[config.mk]
export PLATFORM = asap7
export DESIGN_NAME = matrix_random_fetch_flat
export DESIGN_NICKNAME = d
export VERILOG_FILES = /design/src/rtl/matrix_random_fetch_pkg.sv /design/src/rtl/matrix_random_fetch_if.sv /design/src/rtl/matrix_random_fetch_uart_byte_sender.sv /design/src/rtl/matrix_random_fetch.sv /design/src/flat_wrapper.sv
export SDC_FILE = /design/constraint.sdc
export NUM_CORES = 1
export LEC_CHECK = 0
export BUFFER_PORTS_ARGS = -buffer_cell BUFx2_ASAP7_75t_R
export CAP_MARGIN = 20
export CORE_UTILIZATION = 30
export CORNER = BC
export DETAILED_ROUTE_END_ITERATION = 16
export SLEW_MARGIN = 10
export SYNTH_ARGS = -nofsm -noshare
export SYNTH_HDL_FRONTEND = slang
export SYNTH_SLANG_ARGS = --single-unit
[constraint.sdc]
# times in ps, capacitances in fF
create_clock -name clk -period 530 [get_ports clk]
set_clock_uncertainty 15 [all_clocks]
set_input_delay 53 -clock clk [delete_from_list [all_inputs] [get_ports clk]]
set_output_delay 53 -clock clk [all_outputs]
set_load 1 [all_outputs]
[src/rtl/matrix_random_fetch_pkg.sv]
// Shared definitions for the matrix random-fetch block.
// Holds the state encodings for the fetch FSM and the UART byte sender, the
// ASCII constants used in the printed output, the LFSR tap mask, the default
// largest matrix dimension, and the decimal formatting helpers.
package matrix_random_fetch_pkg;

  localparam int MAX_SIZE = 5;

  localparam logic [7:0] ASCII_HASH = 8'h23;
  localparam logic [7:0] ASCII_E    = 8'h45;
  localparam logic [7:0] ASCII_SP   = 8'h20;
  localparam logic [7:0] ASCII_LF   = 8'h0A;
  localparam logic [7:0] ASCII_0    = 8'h30;

  // x^8 + x^6 + x^5 + x^4 + 1 : feedback from bits 7, 5, 4, 3
  localparam logic [7:0] LFSR_TAPS = 8'hB8;

  typedef enum logic [3:0] {
    ST_IDLE,
    ST_CHECK,
    ST_REDUCE,
    ST_SEND,
    ST_SEND_WAIT,
    ST_SET_ADDR,
    ST_WAIT1,
    ST_WAIT2,
    ST_SAMPLE,
    ST_FAIL,
    ST_DONE
  } fetch_state_t;

  typedef enum logic [1:0] {
    TX_IDLE,
    TX_WAIT_HI,
    TX_WAIT_LO,
    TX_GAP
  } tx_state_t;

  typedef struct packed {
    logic [3:0] h;
    logic [3:0] t;
    logic [3:0] o;
  } dec_t;

  // Up to five bytes of output text; bytes[0] goes out first.
  typedef struct packed {
    logic [4:0][7:0] bytes;
    logic [2:0]      len;
  } line_t;

  function automatic dec_t to_dec(input logic [7:0] v);
    dec_t d;
    d.h = 4'(v / 8'd100);
    d.t = 4'((v % 8'd100) / 8'd10);
    d.o = 4'(v % 8'd10);
    return d;
  endfunction

  // Optional prefix, the value in decimal without leading zeros, then suffix.
  function automatic line_t fmt_line(input logic has_pre, input logic [7:0] pre,
                                     input logic [7:0] v, input logic [7:0] suf);
    line_t      l;
    dec_t       d;
    logic [2:0] n;
    l = '0;
    d = to_dec(v);
    n = 3'd0;
    if (has_pre) begin
      l.bytes[n] = pre;
      n = n + 3'd1;
    end
    if (d.h != 4'd0) begin
      l.bytes[n] = ASCII_0 + {4'd0, d.h};
      n = n + 3'd1;
    end
    if (d.h != 4'd0 || d.t != 4'd0) begin
      l.bytes[n] = ASCII_0 + {4'd0, d.t};
      n = n + 3'd1;
    end
    l.bytes[n] = ASCII_0 + {4'd0, d.o};
    n = n + 3'd1;
    l.bytes[n] = suf;
    n = n + 3'd1;
    l.len = n;
    return l;
  endfunction

endpackage

[src/rtl/matrix_random_fetch_if.sv]
// Bus bundle for matrix_random_fetch: start/status handshake, storage read
// port and UART transmitter port.
//   master : the fetch block (drives status, storage address, UART request)
//   slave  : the surrounding system (drives start/scale, read data, UART busy)
interface matrix_random_fetch_if #(
  parameter int CNT_WIDTH  = 5,
  parameter int DATA_WIDTH = 8
) ();
  logic                  start_req;
  logic [2:0]            in_r;
  logic [2:0]            in_c;
  logic [CNT_WIDTH-1:0]  in_cnt;
  logic                  busy;
  logic                  done;
  logic                  err;
  logic [CNT_WIDTH-1:0]  sel_idx;
  logic [2:0]            st_rd_r;
  logic [2:0]            st_rd_c;
  logic [CNT_WIDTH-1:0]  st_rd_idx;
  logic [2:0]            st_rd_i;
  logic [2:0]            st_rd_j;
  logic [DATA_WIDTH-1:0] st_rd_data;
  logic                  uart_tx_busy;
  logic                  uart_tx_start;
  logic [7:0]            uart_tx_data;

  modport master (
    input  start_req, in_r, in_c, in_cnt, st_rd_data, uart_tx_busy,
    output busy, done, err, sel_idx, st_rd_r, st_rd_c, st_rd_idx, st_rd_i,
           st_rd_j, uart_tx_start, uart_tx_data
  );

  modport slave (
    output start_req, in_r, in_c, in_cnt, st_rd_data, uart_tx_busy,
    input  busy, done, err, sel_idx, st_rd_r, st_rd_c, st_rd_idx, st_rd_i,
           st_rd_j, uart_tx_start, uart_tx_data
  );
endinterface

[src/rtl/matrix_random_fetch_uart_byte_sender.sv]
// One-byte handshake with the shared UART transmitter.
// Ports:
//   clk, rst_n           clock, async active-low reset
//   send, send_byte      request (one cycle) and byte to transmit
//   uart_tx_busy         transmitter busy
//   uart_tx_start        send request, held until the transmitter finishes
//   uart_tx_data         byte, stable while uart_tx_start is high
//   sent                 one-cycle pulse after the gap cycle
module uart_byte_sender
  import matrix_random_fetch_pkg::*;
(
  input  logic       clk,
  input  logic       rst_n,
  input  logic       send,
  input  logic [7:0] send_byte,
  input  logic       uart_tx_busy,
  output logic       uart_tx_start,
  output logic [7:0] uart_tx_data,
  output logic       sent
);

  tx_state_t state;

  always_ff @(posedge clk or negedge rst_n) begin
    if (!rst_n) begin
      state         <= TX_IDLE;
      uart_tx_start <= 1'b0;
      uart_tx_data  <= 8'd0;
      sent          <= 1'b0;
    end else begin
      sent <= 1'b0;
      unique case (state)
        TX_IDLE: begin
          if (send) begin
            uart_tx_data  <= send_byte;
            uart_tx_start <= 1'b1;
            state         <= TX_WAIT_HI;
          end
        end
        TX_WAIT_HI: begin
          if (uart_tx_busy) state <= TX_WAIT_LO;
        end
        TX_WAIT_LO: begin
          if (!uart_tx_busy) begin
            uart_tx_start <= 1'b0;
            state         <= TX_GAP;
          end
        end
        TX_GAP: begin
          sent  <= 1'b1;
          state <= TX_IDLE;
        end
        default: state <= TX_IDLE;
      endcase
    end
  end

endmodule

[src/rtl/matrix_random_fetch.sv]
// Picks one stored matrix of the selected scale pseudo-randomly, reads its
// elements from storage and prints it as decimal text over the UART.
// Ports:
//   clk, rst_n   clock, async active-low reset
//   bus          matrix_random_fetch_if.master: start_req/in_r/in_c/in_cnt in,
//                busy/done/err/sel_idx out, storage read address out and data
//                in, UART start/data out and busy in
//
// state        | meaning
// -------------+------------------------------------------------------------
// ST_IDLE      | wait for start_req, latch scale, count and LFSR
// ST_CHECK     | validate scale and count
// ST_REDUCE    | repeated subtraction: value mod cnt, then build header line
// ST_SEND      | hand the next byte of line_q to the byte sender
// ST_SEND_WAIT | wait for the byte sender, then next byte or nxt state
// ST_SET_ADDR  | storage address valid (loaded on entry)
// ST_WAIT1/2   | storage read latency
// ST_SAMPLE    | capture element, build its text line, advance i/j
// ST_FAIL      | build the "E\n" line
// ST_DONE      | drop busy, pulse done, report err
module matrix_random_fetch #(
  parameter int         MAX_SIZE   = matrix_random_fetch_pkg::MAX_SIZE,
  parameter int         CNT_WIDTH  = 5,
  parameter int         DATA_WIDTH = 8,
  parameter logic [7:0] LFSR_SEED  = 8'hA5
) (
  input  logic                  clk,
  input  logic                  rst_n,
  matrix_random_fetch_if.master bus
);
  import matrix_random_fetch_pkg::*;

  fetch_state_t          state, nxt;
  logic [7:0]            lfsr;
  logic [7:0]            val;
  logic [2:0]            r_q, c_q, i_q, j_q, pos;
  logic [CNT_WIDTH-1:0]  cnt_q;
  line_t                 line_q;
  logic                  fail_q;
  logic                  busy_q, done_q, err_q;
  logic [CNT_WIDTH-1:0]  sel_q;
  logic [2:0]            rd_r, rd_c, rd_i, rd_j;
  logic [CNT_WIDTH-1:0]  rd_idx;
  logic                  send;
  logic [7:0]            send_byte;
  logic                  sent;
  logic [DATA_WIDTH-1:0] rd_data;
  logic                  bad_input;
  logic                  last_col;

  assign rd_data   = bus.st_rd_data;
  assign bad_input = (r_q == 3'd0) || (r_q > 3'(MAX_SIZE)) ||
                     (c_q == 3'd0) || (c_q > 3'(MAX_SIZE)) ||
                     (cnt_q == '0);
  assign last_col  = (j_q == c_q - 3'd1);

  // Free-running; a start simply snapshots whatever value it holds.
  always_ff @(posedge clk or negedge rst_n) begin
    if (!rst_n) lfsr <= LFSR_SEED;
    else        lfsr <= {lfsr[6:0], ^(lfsr & LFSR_TAPS)};
  end

  always_ff @(posedge clk or negedge rst_n) begin
    if (!rst_n) begin
      state     <= ST_IDLE;
      nxt       <= ST_IDLE;
      val       <= 8'd0;
      r_q       <= 3'd0;
      c_q       <= 3'd0;
      i_q       <= 3'd0;
      j_q       <= 3'd0;
      pos       <= 3'd0;
      cnt_q     <= '0;
      line_q    <= '0;
      fail_q    <= 1'b0;
      busy_q    <= 1'b0;
      done_q    <= 1'b0;
      err_q     <= 1'b0;
      sel_q     <= '0;
      rd_r      <= 3'd1;
      rd_c      <= 3'd1;
      rd_i      <= 3'd0;
      rd_j      <= 3'd0;
      rd_idx    <= '0;
      send      <= 1'b0;
      send_byte <= 8'd0;
    end else begin
      send   <= 1'b0;
      done_q <= 1'b0;
      unique case (state)
        ST_IDLE: begin
          // done_q high means this is the completion cycle: starts are dropped
          if (bus.start_req && !done_q) begin
            r_q    <= bus.in_r;
            c_q    <= bus.in_c;
            cnt_q  <= bus.in_cnt;
            val    <= lfsr;
            busy_q <= 1'b1;
            err_q  <= 1'b0;
            fail_q <= 1'b0;
            sel_q  <= '0;
            state  <= ST_CHECK;
          end
        end
        ST_CHECK: state <= bad_input ? ST_FAIL : ST_REDUCE;
        ST_REDUCE: begin
          if (val >= 8'(cnt_q)) begin
            val <= val - 8'(cnt_q);
          end else begin
            sel_q  <= CNT_WIDTH'(val + 8'd1);
            line_q <= fmt_line(1'b1, ASCII_HASH, val + 8'd1, ASCII_LF);
            pos    <= 3'd0;
            i_q    <= 3'd0;
            j_q    <= 3'd0;
            nxt    <= ST_SET_ADDR;
            state  <= ST_SEND;
          end
        end
        ST_SEND: begin
          send      <= 1'b1;
          send_byte <= line_q.bytes[pos];
          state     <= ST_SEND_WAIT;
        end
        ST_SEND_WAIT: begin
          if (sent) begin
            if (pos == line_q.len - 3'd1) begin
              state <= nxt;
              // Address is loaded on entry so it is already valid in SET_ADDR.
              if (nxt == ST_SET_ADDR) begin
                rd_r   <= r_q;
                rd_c   <= c_q;
                rd_idx <= sel_q;
                rd_i   <= i_q;
                rd_j   <= j_q;
              end
            end else begin
              pos   <= pos + 3'd1;
              state <= ST_SEND;
            end
          end
        end
        ST_SET_ADDR: state <= ST_WAIT1;
        ST_WAIT1:    state <= ST_WAIT2;
        ST_WAIT2:    state <= ST_SAMPLE;
        ST_SAMPLE: begin
          line_q <= fmt_line(1'b0, ASCII_0, 8'(rd_data), last_col ? ASCII_LF : ASCII_SP);
          pos    <= 3'd0;
          state  <= ST_SEND;
          if (last_col) begin
            j_q <= 3'd0;
            i_q <= i_q + 3'd1;
            nxt <= (i_q == r_q - 3'd1) ? ST_DONE : ST_SET_ADDR;
          end else begin
            j_q <= j_q + 3'd1;
            nxt <= ST_SET_ADDR;
          end
        end
        ST_FAIL: begin
          line_q <= {24'd0, ASCII_LF, ASCII_E, 3'd2};
          pos    <= 3'd0;
          fail_q <= 1'b1;
          nxt    <= ST_DONE;
          state  <= ST_SEND;
        end
        ST_DONE: begin
          busy_q <= 1'b0;
          done_q <= 1'b1;
          err_q  <= fail_q;
          state  <= ST_IDLE;
        end
        default: state <= ST_IDLE;
      endcase
    end
  end

  uart_byte_sender u_sender (
    .clk           (clk),
    .rst_n         (rst_n),
    .send          (send),
    .send_byte     (send_byte),
    .uart_tx_busy  (bus.uart_tx_busy),
    .uart_tx_start (bus.uart_tx_start),
    .uart_tx_data  (bus.uart_tx_data),
    .sent          (sent)
  );

  assign bus.busy      = busy_q;
  assign bus.done      = done_q;
  assign bus.err       = err_q;
  assign bus.sel_idx   = sel_q;
  assign bus.st_rd_r   = rd_r;
  assign bus.st_rd_c   = rd_c;
  assign bus.st_rd_idx = rd_idx;
  assign bus.st_rd_i   = rd_i;
  assign bus.st_rd_j   = rd_j;

endmodule

[src/flat_wrapper.sv]
// flat-port wrapper written by rule: the top's interface ports become plain ports
module matrix_random_fetch_flat import matrix_random_fetch_pkg::*;
#(
  parameter int         MAX_SIZE   = matrix_random_fetch_pkg::MAX_SIZE,
  parameter int         CNT_WIDTH  = 5,
  parameter int         DATA_WIDTH = 8,
  parameter logic [7:0] LFSR_SEED  = 8'hA5
)
  (clk, rst_n, bus_start_req, bus_in_r, bus_in_c, bus_in_cnt, bus_st_rd_data, bus_uart_tx_busy, bus_busy, bus_done, bus_err, bus_sel_idx, bus_st_rd_r, bus_st_rd_c, bus_st_rd_idx, bus_st_rd_i, bus_st_rd_j, bus_uart_tx_start, bus_uart_tx_data);
  matrix_random_fetch_if #(.CNT_WIDTH(CNT_WIDTH), .DATA_WIDTH(DATA_WIDTH)) bus_i ();
  input  logic clk;
  input  logic rst_n;
  input wire logic [$bits(bus_i.start_req)-1:0] bus_start_req;
  input wire logic [$bits(bus_i.in_r)-1:0] bus_in_r;
  input wire logic [$bits(bus_i.in_c)-1:0] bus_in_c;
  input wire logic [$bits(bus_i.in_cnt)-1:0] bus_in_cnt;
  input wire logic [$bits(bus_i.st_rd_data)-1:0] bus_st_rd_data;
  input wire logic [$bits(bus_i.uart_tx_busy)-1:0] bus_uart_tx_busy;
  output wire logic [$bits(bus_i.busy)-1:0] bus_busy;
  output wire logic [$bits(bus_i.done)-1:0] bus_done;
  output wire logic [$bits(bus_i.err)-1:0] bus_err;
  output wire logic [$bits(bus_i.sel_idx)-1:0] bus_sel_idx;
  output wire logic [$bits(bus_i.st_rd_r)-1:0] bus_st_rd_r;
  output wire logic [$bits(bus_i.st_rd_c)-1:0] bus_st_rd_c;
  output wire logic [$bits(bus_i.st_rd_idx)-1:0] bus_st_rd_idx;
  output wire logic [$bits(bus_i.st_rd_i)-1:0] bus_st_rd_i;
  output wire logic [$bits(bus_i.st_rd_j)-1:0] bus_st_rd_j;
  output wire logic [$bits(bus_i.uart_tx_start)-1:0] bus_uart_tx_start;
  output wire logic [$bits(bus_i.uart_tx_data)-1:0] bus_uart_tx_data;
  assign bus_i.start_req = bus_start_req;
  assign bus_i.in_r = bus_in_r;
  assign bus_i.in_c = bus_in_c;
  assign bus_i.in_cnt = bus_in_cnt;
  assign bus_i.st_rd_data = bus_st_rd_data;
  assign bus_i.uart_tx_busy = bus_uart_tx_busy;
  assign bus_busy = bus_i.busy;
  assign bus_done = bus_i.done;
  assign bus_err = bus_i.err;
  assign bus_sel_idx = bus_i.sel_idx;
  assign bus_st_rd_r = bus_i.st_rd_r;
  assign bus_st_rd_c = bus_i.st_rd_c;
  assign bus_st_rd_idx = bus_i.st_rd_idx;
  assign bus_st_rd_i = bus_i.st_rd_i;
  assign bus_st_rd_j = bus_i.st_rd_j;
  assign bus_uart_tx_start = bus_i.uart_tx_start;
  assign bus_uart_tx_data = bus_i.uart_tx_data;
  matrix_random_fetch #(.MAX_SIZE(MAX_SIZE), .CNT_WIDTH(CNT_WIDTH), .DATA_WIDTH(DATA_WIDTH), .LFSR_SEED(LFSR_SEED)) u_core (.clk(clk), .rst_n(rst_n), .bus(bus_i));
endmodule
==> summary.md, run 1 <==
| Metric | Value |
|---|---|
| Status | `finished, violations left` |
| Failing checks | `hold timing` |
| Synthesis-stage register bit count | `114` |
| Synth Warn # | `1` |
| Startpoint Class | `flip-flop` |
| Reg-to-reg slack, setup | `80 ps` |
| Syn_area_per_cell | `0.131 µm²` |
| Starting Density | `30.5%` |
| Post-synth ARST share | `100%` |
| Fin Hold WS | `-0.494 ps` |
| Post-CTS sizing | `0` |
| CTS H-tree lvls | `4` |
| Clock sink total | `114` |
| Clk root buf | `BUFx4` |
| Number of global-route vias before repair | `8171` |
| Netlist cell types | `49` |
| Max Fclk | `2220 MHz` |
| Worst EP required | `561 ps` |
| DRC violation count after routing | `0` |
| Sequential share of the synthesized area | `35.9%` |
| Detailed Routing Iterations Pass 1 | `4` |
| R2R depth | `10` |
| Critical path fanouts, max | `13` |
| Routability cong. | `0.570` |
| Cell accounting for the most synthesized area | `DFFASRHQNx1` |
| Top post-synthesis cells by area | `DFFASRHQNx1 (36%), AO21x1 (6.5%), NAND2x1 (5.6%), OA21x2 (5.0%), INVx1 (4.0%)` |
| Hpwl dp | `1.85 mm` |
| Leakage | `72.3 nW` |
| Height of the die | `22.0 µm` |
| Most common flop cell mapped by yosys | `DFFASRHQNx1` |
| Total wire length | `2.54 mm` |
| Post-placement worst setup slack | `86.2 ps` |
| Skew-Pair Late Insertion Delay | `63 ps` |
| RSZ-0062 raised after global routing | `false` |
| Share of layout cells above drive strength 1 | `29.8%` |
| Crit Path Class | `reg -> reg` |
| Ant. Diodes | `0` |
| Largest net degree at the start of global routing | `48` |
| Final setup viols | `0` |
| # port buffers | `55` |
| Post-synth top area share | `35.9%` |
| Clock transition at path regs | `14 ps` |
| Number of CTS-inserted buffers | `17` |
| Final Slew Violations | `0` |
| Vias | `9008` |
| Grt ovf | `0` |
| CP Capture Type | `flip-flop` |
| Average wire per standard cell | `2.06 µm` |
| Total core area | `394 µm²` |
| Mapped Area | `120 µm²` |
| Fin. Hold Viols | `1` |
| Cell count after synthesis | `916` |
| Worst Tran Pin Value | `173 ps` |
| First-pass GRT wire length | `4.12 mm` |
| Area grow syn2layout | `14.1%` |
| Max cap viols | `0` |
| 1st-iter DRT viols | `246` |
| Slew margin rel. | `46.0%` |
| CTS Buffer Depth | `2` |
| Tmin final | `450 ps` |
| R2r startpoint | `u_core.val[0]` |
| CTS tree | `built` |
| Nets@finish | `1099` |
| First element of the critical path | `u_core.val[0]` |
| CP arrival | `481 ps` |
| Antenna viol nets, final | `0` |
| Die width | `22.0 µm` |
| Hold Path Class | `in -> async` |
| Most frequent cells in the layout | `DFFASRHQNx1 (114), TIEHIx1 (114), INVx1 (111), AO21x1 (89), BUFx2 (78)` |
| Fin crit share | `84.9%` |
| Overall routing resource usage | `6.44%` |
| Pwr/cell area | `14500 nW/µm²` |
| Maximum vdd drop | `0.00477 V` |
| # rows | `73` |
| Post-DR vias/cell | `7.31` |
| Worst setup margin | `80.1 ps` |
| Die Area | `485 µm²` |
| Setup TNS | `0 ps` |
| I/O pin total | `57` |
[Yosys cell counts, types with 20 or more instances]
library cell and n:
OAI21x1 20, AND2x2 43, DFFASRHQNx1 114, OA21x2 59, INVx1 111, OR3x1 24
AND3x1 54, BUFx2 49, NAND2x1 77, OA211x2 32, NOR2x1 42, AO32x1 24
AO21x1 89
[logic make-up after synthesis]
| group | Yosys count | synth area share [%] |
|---|---|---|
| flip-flops | 114 | 35.9 |
| adder cells (fa/ha/maj) | 6 | 0.776 |
| XOR/XNOR | 26 | 3.48 |
| other | 2 | 0.0727 |
| AO/OA/AOI/OAI | 300 | 28.8 |
| buffers and inverters | 171 | 8.07 |
| AND/OR/NAND/NOR | 297 | 22.9 |
[sequential cells by signal, summed over array words and instances, names as in the netlist, 4 cells and up]
| name | flops |
|---|---|
| u_core.bus.sel_idx | 5 |
| u_core.lfsr | 8 |
| u_core.cnt_q | 5 |
| u_core.val | 8 |
| u_core.state | 4 |
| u_core.bus.st_rd_idx | 5 |
| u_core.u_sender.uart_tx_data | 7 |
| u_core.send_byte | 7 |
| u_core.line_q | 27 |
[metrics by stage]
step	utilization, %	cells	cell area [µm²]	power (W)
2_1_floorplan	-	1029	125	0.00148
3_3_place_gp	32.9	1178	129	0.00159
3_5_place_dp	32.9	1178	129	0.00160
4_1_cts	34.9	1233	137	0.00199
5_1_grt	34.9	1233	137	0.00206
6_report	34.9	1233	137	0.00198
[final cells by class]
cell class | instances | area, µm²
Inverter | 112 | 4.91
Tie cell | 115 | 5.03
Multi-Input combinational cell | 629 | 67.3
Clock buffer | 19 | 3.78
Tap cell | 146 | 4.26
Timing Repair Buffer | 85 | 6.36
Clock inverter | 13 | 2.45
Sequential cell | 114 | 43.2
Fill cell | 1874 | 257
[routing by layer]
| layer | share of wire [%] | global-route usage [%] | vias to the layer above | routed length, µm |
|---|---|---|---|---|
| M5 | 2.0 | 1.30 | 0 | 50 |
| M2 | 41 | 15.7 | 5100 | 1050 |
| M4 | 6.8 | 1.32 | 61 | 173 |
| M3 | 50 | 13.0 | 447 | 1270 |
| M6 | 0 | 0 | 0 | 0 |
| M1 | - | - | 3400 | - |
| M7 | 0 | 0 | - | 0 |
[timing repair]
| item | 4_1_cts | 5_1_grt |
|---|---|---|
| setup buffers | 0 | 0 |
| hold buffers | 23 | 0 |
| endpoints found under the hold margin | 13 | 0 |
[final timing paths]
check | end
worst min register to register | u_core.lfsr[2]
max in group asynchronous | u_core.state[3]
worst max register to register | u_core.line_q[12]
worst min-delay path | u_core.cnt_q[0]
worst max-delay path | u_core.line_q[12]
min in group clk | u_core.line_q[3]
[worst max-delay path: stages (launching register included)]
cell         delay, ps
DFFASRHQNx1         77
OR4x1               67
XNOR2x1             50
AND2x2              30
AO221x2             32
AO211x2             26
AND4x1              24
AOI221x1            24
NAND3x2             34
AND3x1              23
OA222x2             24
[power by group]
group	switching [W]	internal (W)	leakage, nW
clock network	0.000171	0.000219	4.71
logic	0.000517	0.000504	55.1
registers	0.000135	0.000437	12.5
total	0.000823	0.00116	72.3
(Power assumes the default switching activity.)
==> inputs of run 2 (changes only) <==
==> constraint.sdc (replaced) <==
# times in ps, capacitances in fF
create_clock -name clk -period 460 [get_ports clk]
set_clock_uncertainty 15 [all_clocks]
set_input_delay 46 -clock clk [delete_from_list [all_inputs] [get_ports clk]]
set_output_delay 46 -clock clk [all_outputs]
set_load 1 [all_outputs]
==> run 2 against run 1 <==
Net effect:
- the flow now finishes without violations
- critical path depth did not move
- final area increased by 0.93%
- worst setup slack worse by 40 ps
- critical path type unchanged
- largest cell class unchanged
==> summary.md, run 2 (synthesis results as in run 1) <==
| Metric | Value |
|---|---|
| R2R depth | `10 (unchanged)` |
| Fin area | `139 µm² (+0.93%)` |
| CP Capture Type | `flip-flop` |
| Post-CTS sizing | `0 (unchanged)` |
| Clock sink total | `114 (unchanged)` |
| Nets@finish | `1114 (+1.4%)` |
| Leakage | `73.9 nW (+2.2%)` |
| Routability cong. | `0.555 (-2.5%)` |
| Status | `completed` |
| Dpl cells | `1188 (+0.85%)` |
| DRC violation count after routing | `0 (unchanged)` |
| Vias | `9149 (+1.6%)` |
| Die width | `22.0 µm (unchanged)` |
| Fin crit share | `91.4% (+6.5 points)` |
| Number of CTS-inserted buffers | `17 (unchanged)` |
| Fin. Hold Viols | `0 (-1)` |
| Maximum vdd drop | `0.00402 V (-16%)` |
| Die Area | `485 µm² (unchanged)` |
| Average wire per standard cell | `2.10 µm (+1.7%)` |
| # hold bufs at CTS | `27 (+17%)` |
| Hold path depth | `4` |
| Tmin final | `420 ps (-29.6 ps)` |
| Grt ovf | `0 (unchanged)` |
| 1st-iter DRT viols | `236 (-4.1%)` |
| Slew margin rel. | `49.9% (+3.8 points)` |
| Startpoint Class | `flip-flop` |
| Hpwl dp | `1.92 mm (+3.8%)` |
| Max FFs per register | `27 (unchanged)` |
| Final Slew Violations | `0 (unchanged)` |
| Antenna viol nets, final | `0 (unchanged)` |
| Clock transition at path regs | `12 ps (about the same)` |
| First-pass GRT wire length | `4.16 mm (+0.90%)` |
| CTS tree | `built` |
| Finished Layout Cells | `1248 (+1.2%)` |
| Largest reg by FF count | `u_core.line_q` |
| Most frequent cells in the layout | `DFFASRHQNx1 (114), TIEHIx1 (114), INVx1 (111), AO21x1 (89), BUFx2 (83)` |
| Total core area | `394 µm² (unchanged)` |
| Clk root buf | `BUFx4` |
| Crit Path Class | `reg -> reg` |
| Height of the die | `22.0 µm (unchanged)` |
| Starting Density | `30.5% (unchanged)` |
| Share of layout cells above drive strength 1 | `30.8% (+0.96 points)` |
| Hold Path Class | `in -> reg` |
| CTS H-tree lvls | `4 (unchanged)` |
| Worst EP required | `491 ps (-70 ps)` |
| Ant. Diodes | `0 (unchanged)` |
| Post-DR vias/cell | `7.33 (+0.34%)` |
| I/O pin total | `57 (unchanged)` |
| # rows | `73 (unchanged)` |
| CP arrival | `451 ps (-30 ps)` |
| CTS Buffer Depth | `2 (unchanged)` |
| Largest regs | `u_core.line_q (27), u_core.lfsr (8), u_core.val (8)` |
| Largest net degree at the start of global routing | `65 (+35%)` |
| Worst Tran Pin Value | `160 ps (-12.2 ps)` |
| RSZ-0062 raised after global routing | `false` |
| Final Power | `0.00231 W (+16%)` |
| Final design utilization | `35.2% (+0.33 points)` |
| Overall routing resource usage | `6.53% (+0.096 points)` |
| Postcts setup bufs | `0 (unchanged)` |
| # port buffers | `55 (unchanged)` |
| Setup TNS | `0 ps (unchanged)` |
| Critical path fanouts, max | `11 (-2)` |
| Total wire length | `2.62 mm (+2.9%)` |
| Placed cell area | `130 µm² (+0.68%)` |
| Pwr/cell area | `16600 nW/µm² (+15%)` |
| Detailed Routing Iterations Pass 1 | `4 (unchanged)` |
| Max Fclk | `2380 MHz (+7.0%)` |
| Skew-Pair Late Insertion Delay | `65 ps (+2 ps)` |
| Number of global-route vias before repair | `8086 (-1.0%)` |
| Max cap viols | `0 (unchanged)` |
| Area grow syn2layout | `15.2%` |
| Final setup viols | `0 (unchanged)` |
==> run 2: final timing paths <==
| path | slack (ps) | start | endpoint |
|---|---|---|---|
| worst max-delay path | 40 | u_core.val[2] | u_core.line_q[12] |
| worst min-delay path | 5 | bus_in_cnt[2] | u_core.cnt_q[2] |
| worst max register to register | 40 | u_core.val[2] | u_core.line_q[12] |
| worst min register to register | 16 | u_core.lfsr[1] | u_core.lfsr[2] |
| max in group asynchronous | 366 | rst_n | u_core.lfsr[2] |
| min in group asynchronous | 10 | rst_n | u_core.cnt_q[4] |
==> run 2: metrics by stage <==
stage	hold slack [ps]	setup WS [ps]
after global placement	18.5	54.1
after detailed placement	18.9	49.9
after global routing	2.97	33.0
after floorplan	5.21	70.7
final	5.24	39.7
after CTS	0.814	45.4
==> run 2: layer usage <==
layer  part of all wire, %  wire, µm  GRT usage [%]
M7                       0         0              0
M6                       0         0              0
M5                     1.8        47           1.30
M4                     7.9       208           1.36
M3                      49      1280           13.0
M2                      41      1080           16.2
==> run 2: where the power goes <==
group | internal [W] | switching [W]
combinational | 0.000588 | 0.000604
sequential | 0.000504 | 0.000154
clock | 0.000258 | 0.000199
==> run 2: cell type report <==
class / count / area, µm²
tap: 146 / 4.26
fill: 1885 / 255
tie: 115 / 5.03
timing repair buffer: 100 / 7.60
clock buffer: 19 / 3.83
sequential: 114 / 43.2
clock inverter: 13 / 2.43
inverter: 112 / 4.91
multi-input combinational: 629 / 67.3
==> run 2: critical path: stages (launching register included) <==
cell	delay, ps
DFFASRHQNx1	81
OA31x2	38
AO21x1	36
AND3x1	33
AO221x2	35
AO211x2	26
AND4x1	24
AOI221x1	25
NAND3x2	35
AND3x1	24
OA222x2	25
==> inputs of run 3 (changes only) <==
--- a/config.mk
+++ b/config.mk
@@ -7,9 +7,10 @@
 export LEC_CHECK = 0
 export BUFFER_PORTS_ARGS = -buffer_cell BUFx2_ASAP7_75t_R
 export CAP_MARGIN = 20
-export CORE_UTILIZATION = 30
+export CORE_UTILIZATION = 50
 export CORNER = BC
 export DETAILED_ROUTE_END_ITERATION = 16
+export PLACE_DENSITY = 0.7
 export SLEW_MARGIN = 10
 export SYNTH_ARGS = -nofsm -noshare
 export SYNTH_HDL_FRONTEND = slang
==> run 3 against run 2 <==
Net effect:
- global-route usage grew 3.3 points
- critical path depth is the same
- the run now ends with hold timing unresolved
- cell count shrank 2.9%
==> summary.md, run 3 (synthesis results as in run 1) <==
| Metric | Value |
|---|---|
| M2 Use GR | `24.6% (+8.4 points)` |
| DRC violation count after routing | `0 (unchanged)` |
| Grt ovf | `0 (unchanged)` |
| Die width | `17.5 µm (-20%)` |
| Most Used Layer, Global Route | `M2` |
| M4 WL | `245 µm (+18%)` |
| Status | `finished, violations left` |
| Final setup viols | `0 (unchanged)` |
| Maximum vdd drop | `0.00473 V (+18%)` |
| Nets@finish | `1110 (-0.36%)` |
| Worst EP required | `491 ps (about the same)` |
| Failing checks | `hold timing` |
| M2 wire length | `948 µm (-12%)` |
| Logic pwr share | `52.7% (+1.0 points)` |
| Clock transition at path regs | `12 ps (about the same)` |
| Area grow syn2layout | `13.8%` |
| Post-CTS sizing | `0 (unchanged)` |
| Postcts setup bufs | `0 (unchanged)` |
| Share of layout cells above drive strength 1 | `30.5% (-0.25 points)` |
| Crit Path Class | `reg -> reg` |
| CTS H-tree lvls | `4 (unchanged)` |
| Number of CTS-inserted buffers | `17 (unchanged)` |
| Most frequent cells in the layout | `DFFASRHQNx1 (114), TIEHIx1 (114), INVx1 (111), AO21x1 (89), BUFx2 (80)` |
| Average wire per standard cell | `2.02 µm (-3.9%)` |
| Largest reg by FF count | `u_core.line_q` |
| Fin Hold WS | `-6.33 ps (-11.6 ps)` |
| Critical path fanouts, max | `11 (unchanged)` |
| Slew margin rel. | `23.8% (-26 points)` |
| Height of the die | `17.5 µm (-20%)` |
| Routability cong. | `0.566 (+2.0%)` |
| Max cap viols | `0 (unchanged)` |
| RSZ-0062 raised after global routing | `false` |
| Vias | `8968 (-2.0%)` |
| Total wire length | `2.44 mm (-6.7%)` |
| Crit path largest cell delay | `62 ps (-19 ps)` |
| CTS tree | `built` |
| Pwr/cell area | `16600 nW/µm² (-0.25%)` |
| CP dominant cell by count | `AND3x1` |
| Worst Tran Pin Value | `244 ps (+83.5 ps)` |
| R2r startpoint | `u_core.val[2]` |
| Ant. Diodes | `0 (unchanged)` |
| 1st-iter DRT viols | `305 (+29%)` |
| Leakage | `73.1 nW (-1.2%)` |
| Reg2reg end | `u_core.line_q[14]` |
| Hpwl dp | `1.78 mm (-7.1%)` |
| Skew-Pair Late Insertion Delay | `63 ps (-2 ps)` |
| Final Slew Violations | `0 (unchanged)` |
| Slowest CP cell | `DFFASRHQNx1` |
| # port buffers | `55 (unchanged)` |
| Cell Int Power | `0.00132 W (-2.1%)` |
| Worst setup margin | `43.8 ps (+4.09 ps)` |
| Global Route M3 Usage | `19.7% (+6.8 points)` |
| M4 GRT Util | `2.23% (+0.88 points)` |
| CP top delay family | `simple AND/OR/NAND/NOR gates` |
| Largest net degree at the start of global routing | `56 (-14%)` |
| Starting Density | `50.6% (+20 points)` |
| Largest regs | `u_core.line_q (27), u_core.lfsr (8), u_core.val (8)` |
| # rows | `57 (-22%)` |
| Post-DR vias/cell | `7.40 (+0.93%)` |
| CP arrival | `447 ps (-4 ps)` |
| R2R depth | `10 (unchanged)` |
| Total core area | `238 µm² (-40%)` |
| Setup TNS | `0 ps (unchanged)` |
| Critical-path cell list | `OR4x1, AND3x1, NAND2x2, AO221x2, AO211x2, AND4x1, AOI221x1, NAND3x2, AND3x1, OA222x2` |
| FF+latch area | `43.2 µm² (unchanged)` |
| Clk network pwr share | `18.7% (-1.1 points)` |
| Post-placement worst setup slack | `51.7 ps (+1.81 ps)` |
| CP Capture Type | `flip-flop` |
| CTS Buffer Depth | `2 (unchanged)` |
| Startpoint Class | `flip-flop` |
| Overall routing resource usage | `9.88% (+3.3 points)` |
| Sw Ratio | `41.9% (+0.38 points)` |
| M3 WL post-DR | `1.21 mm (-5.9%)` |
| Max Fclk | `2400 MHz (+0.98%)` |
| Clock sink total | `114 (unchanged)` |
| Fillcell total | `1268 (-33%)` |
| First-pass GRT wire length | `3.98 mm (-4.3%)` |
| Number of global-route vias before repair | `8044 (-0.52%)` |
| Tmin final | `416 ps (-4.09 ps)` |
| Flop pwr share | `28.6% (about the same)` |
| I/O pin total | `57 (unchanged)` |
| Sw power | `0.000951 W (-0.58%)` |
| Antenna viol nets, final | `0 (unchanged)` |
| Clk root buf | `BUFx4` |
| Die Area | `307 µm² (-37%)` |
| Worst Path Buf+Inv | `0 (unchanged)` |
| Fin. Hold Viols | `10 (+10)` |
| Hold Path Class | `in -> async` |
| Max FFs per register | `27 (unchanged)` |
| Footprint of the multi-input gates | `67.3 µm² (unchanged)` |
| Reg-to-reg slack, setup | `44 ps (+4 ps)` |
| Detailed Routing Iterations Pass 1 | `4 (unchanged)` |
| Fin crit share | `90.5% (-0.89 points)` |
## run 3: changes by cell type in the layout (fill, tap and decap cells not counted), sizes merged
cell / before / now
INV: 120 / 122
BUF: 119 / 113
## run 3: worst max path at each step
stage,from,depth (start not counted),end,slack (ps)
floorplan,u_core.val[0],16,u_core.line_q[13],71
global placement,u_core.val[2],10,u_core.line_q[20],55
detailed placement,u_core.val[2],10,u_core.line_q[20],52
CTS,u_core.val[2],10,u_core.line_q[14],49
global route,u_core.val[2],10,u_core.line_q[14],34
finish,u_core.val[2],10,u_core.line_q[14],44
## run 3: power groups by stage
| stage | combinational [W] | clock (W) | sequential [W] |
|---|---|---|---|
| after floorplan | 0.00110 | 0 | 0.000605 |
| after CTS | 0.00120 | 0.000429 | 0.000649 |
| after global routing | 0.00125 | 0.000442 | 0.000659 |
| final | 0.00120 | 0.000426 | 0.000649 |
| after global placement | 0.00118 | 0 | 0.000654 |
| after detailed placement | 0.00119 | 0 | 0.000655 |
## run 3: area by class of cell
type / count / share of cell area, %
Clock buffer: 17 / 2.46
Clock inverter: 15 / 1.83
Inverter: 112 / 3.59
Multi-Input combinational cell: 629 / 49.2
Sequential cell: 114 / 31.6
Tap cell: 114 / 2.43
Tie cell: 115 / 3.67
Timing Repair Buffer: 96 / 5.28
## run 3: metrics by stage
step	std cells	util, %	total power (W)	hold WS, ps	area, µm²
6_report	1212	57.6	0.00227	-6.33	137
5_1_grt	1212	57.6	0.00235	1.05	137
4_1_cts	1211	57.6	0.00227	0.352	137
3_5_place_dp	1155	54.3	0.00184	18.9	129
3_3_place_gp	1155	54.3	0.00184	18.3	129
2_1_floorplan	1029	-	0.00171	5.21	125
## run 3: worst reg2reg max path: cells and delay by family, from the launching register on
family	cells	stage delay, ps
and+or+nand+nor	6	215
DFF	1	62
AOI/OAI and AO/OA	4	109
## run 3: repair_timing
| action | CTS | global route |
|---|---|---|
| hold endpoints to repair | 14 | 1 |
| hold buffers | 24 | 1 |
| endpoints found under the setup margin | 0 | 0 |
## run 3: metal layers
layer | part of all wire, % | vias up
M3 | 49 | 546
M4 | 10 | 49
M5 | 1.7 | 0
M1 | - | 3421
M7 | 0 | -
M2 | 39 | 4952
M6 | 0 | 0
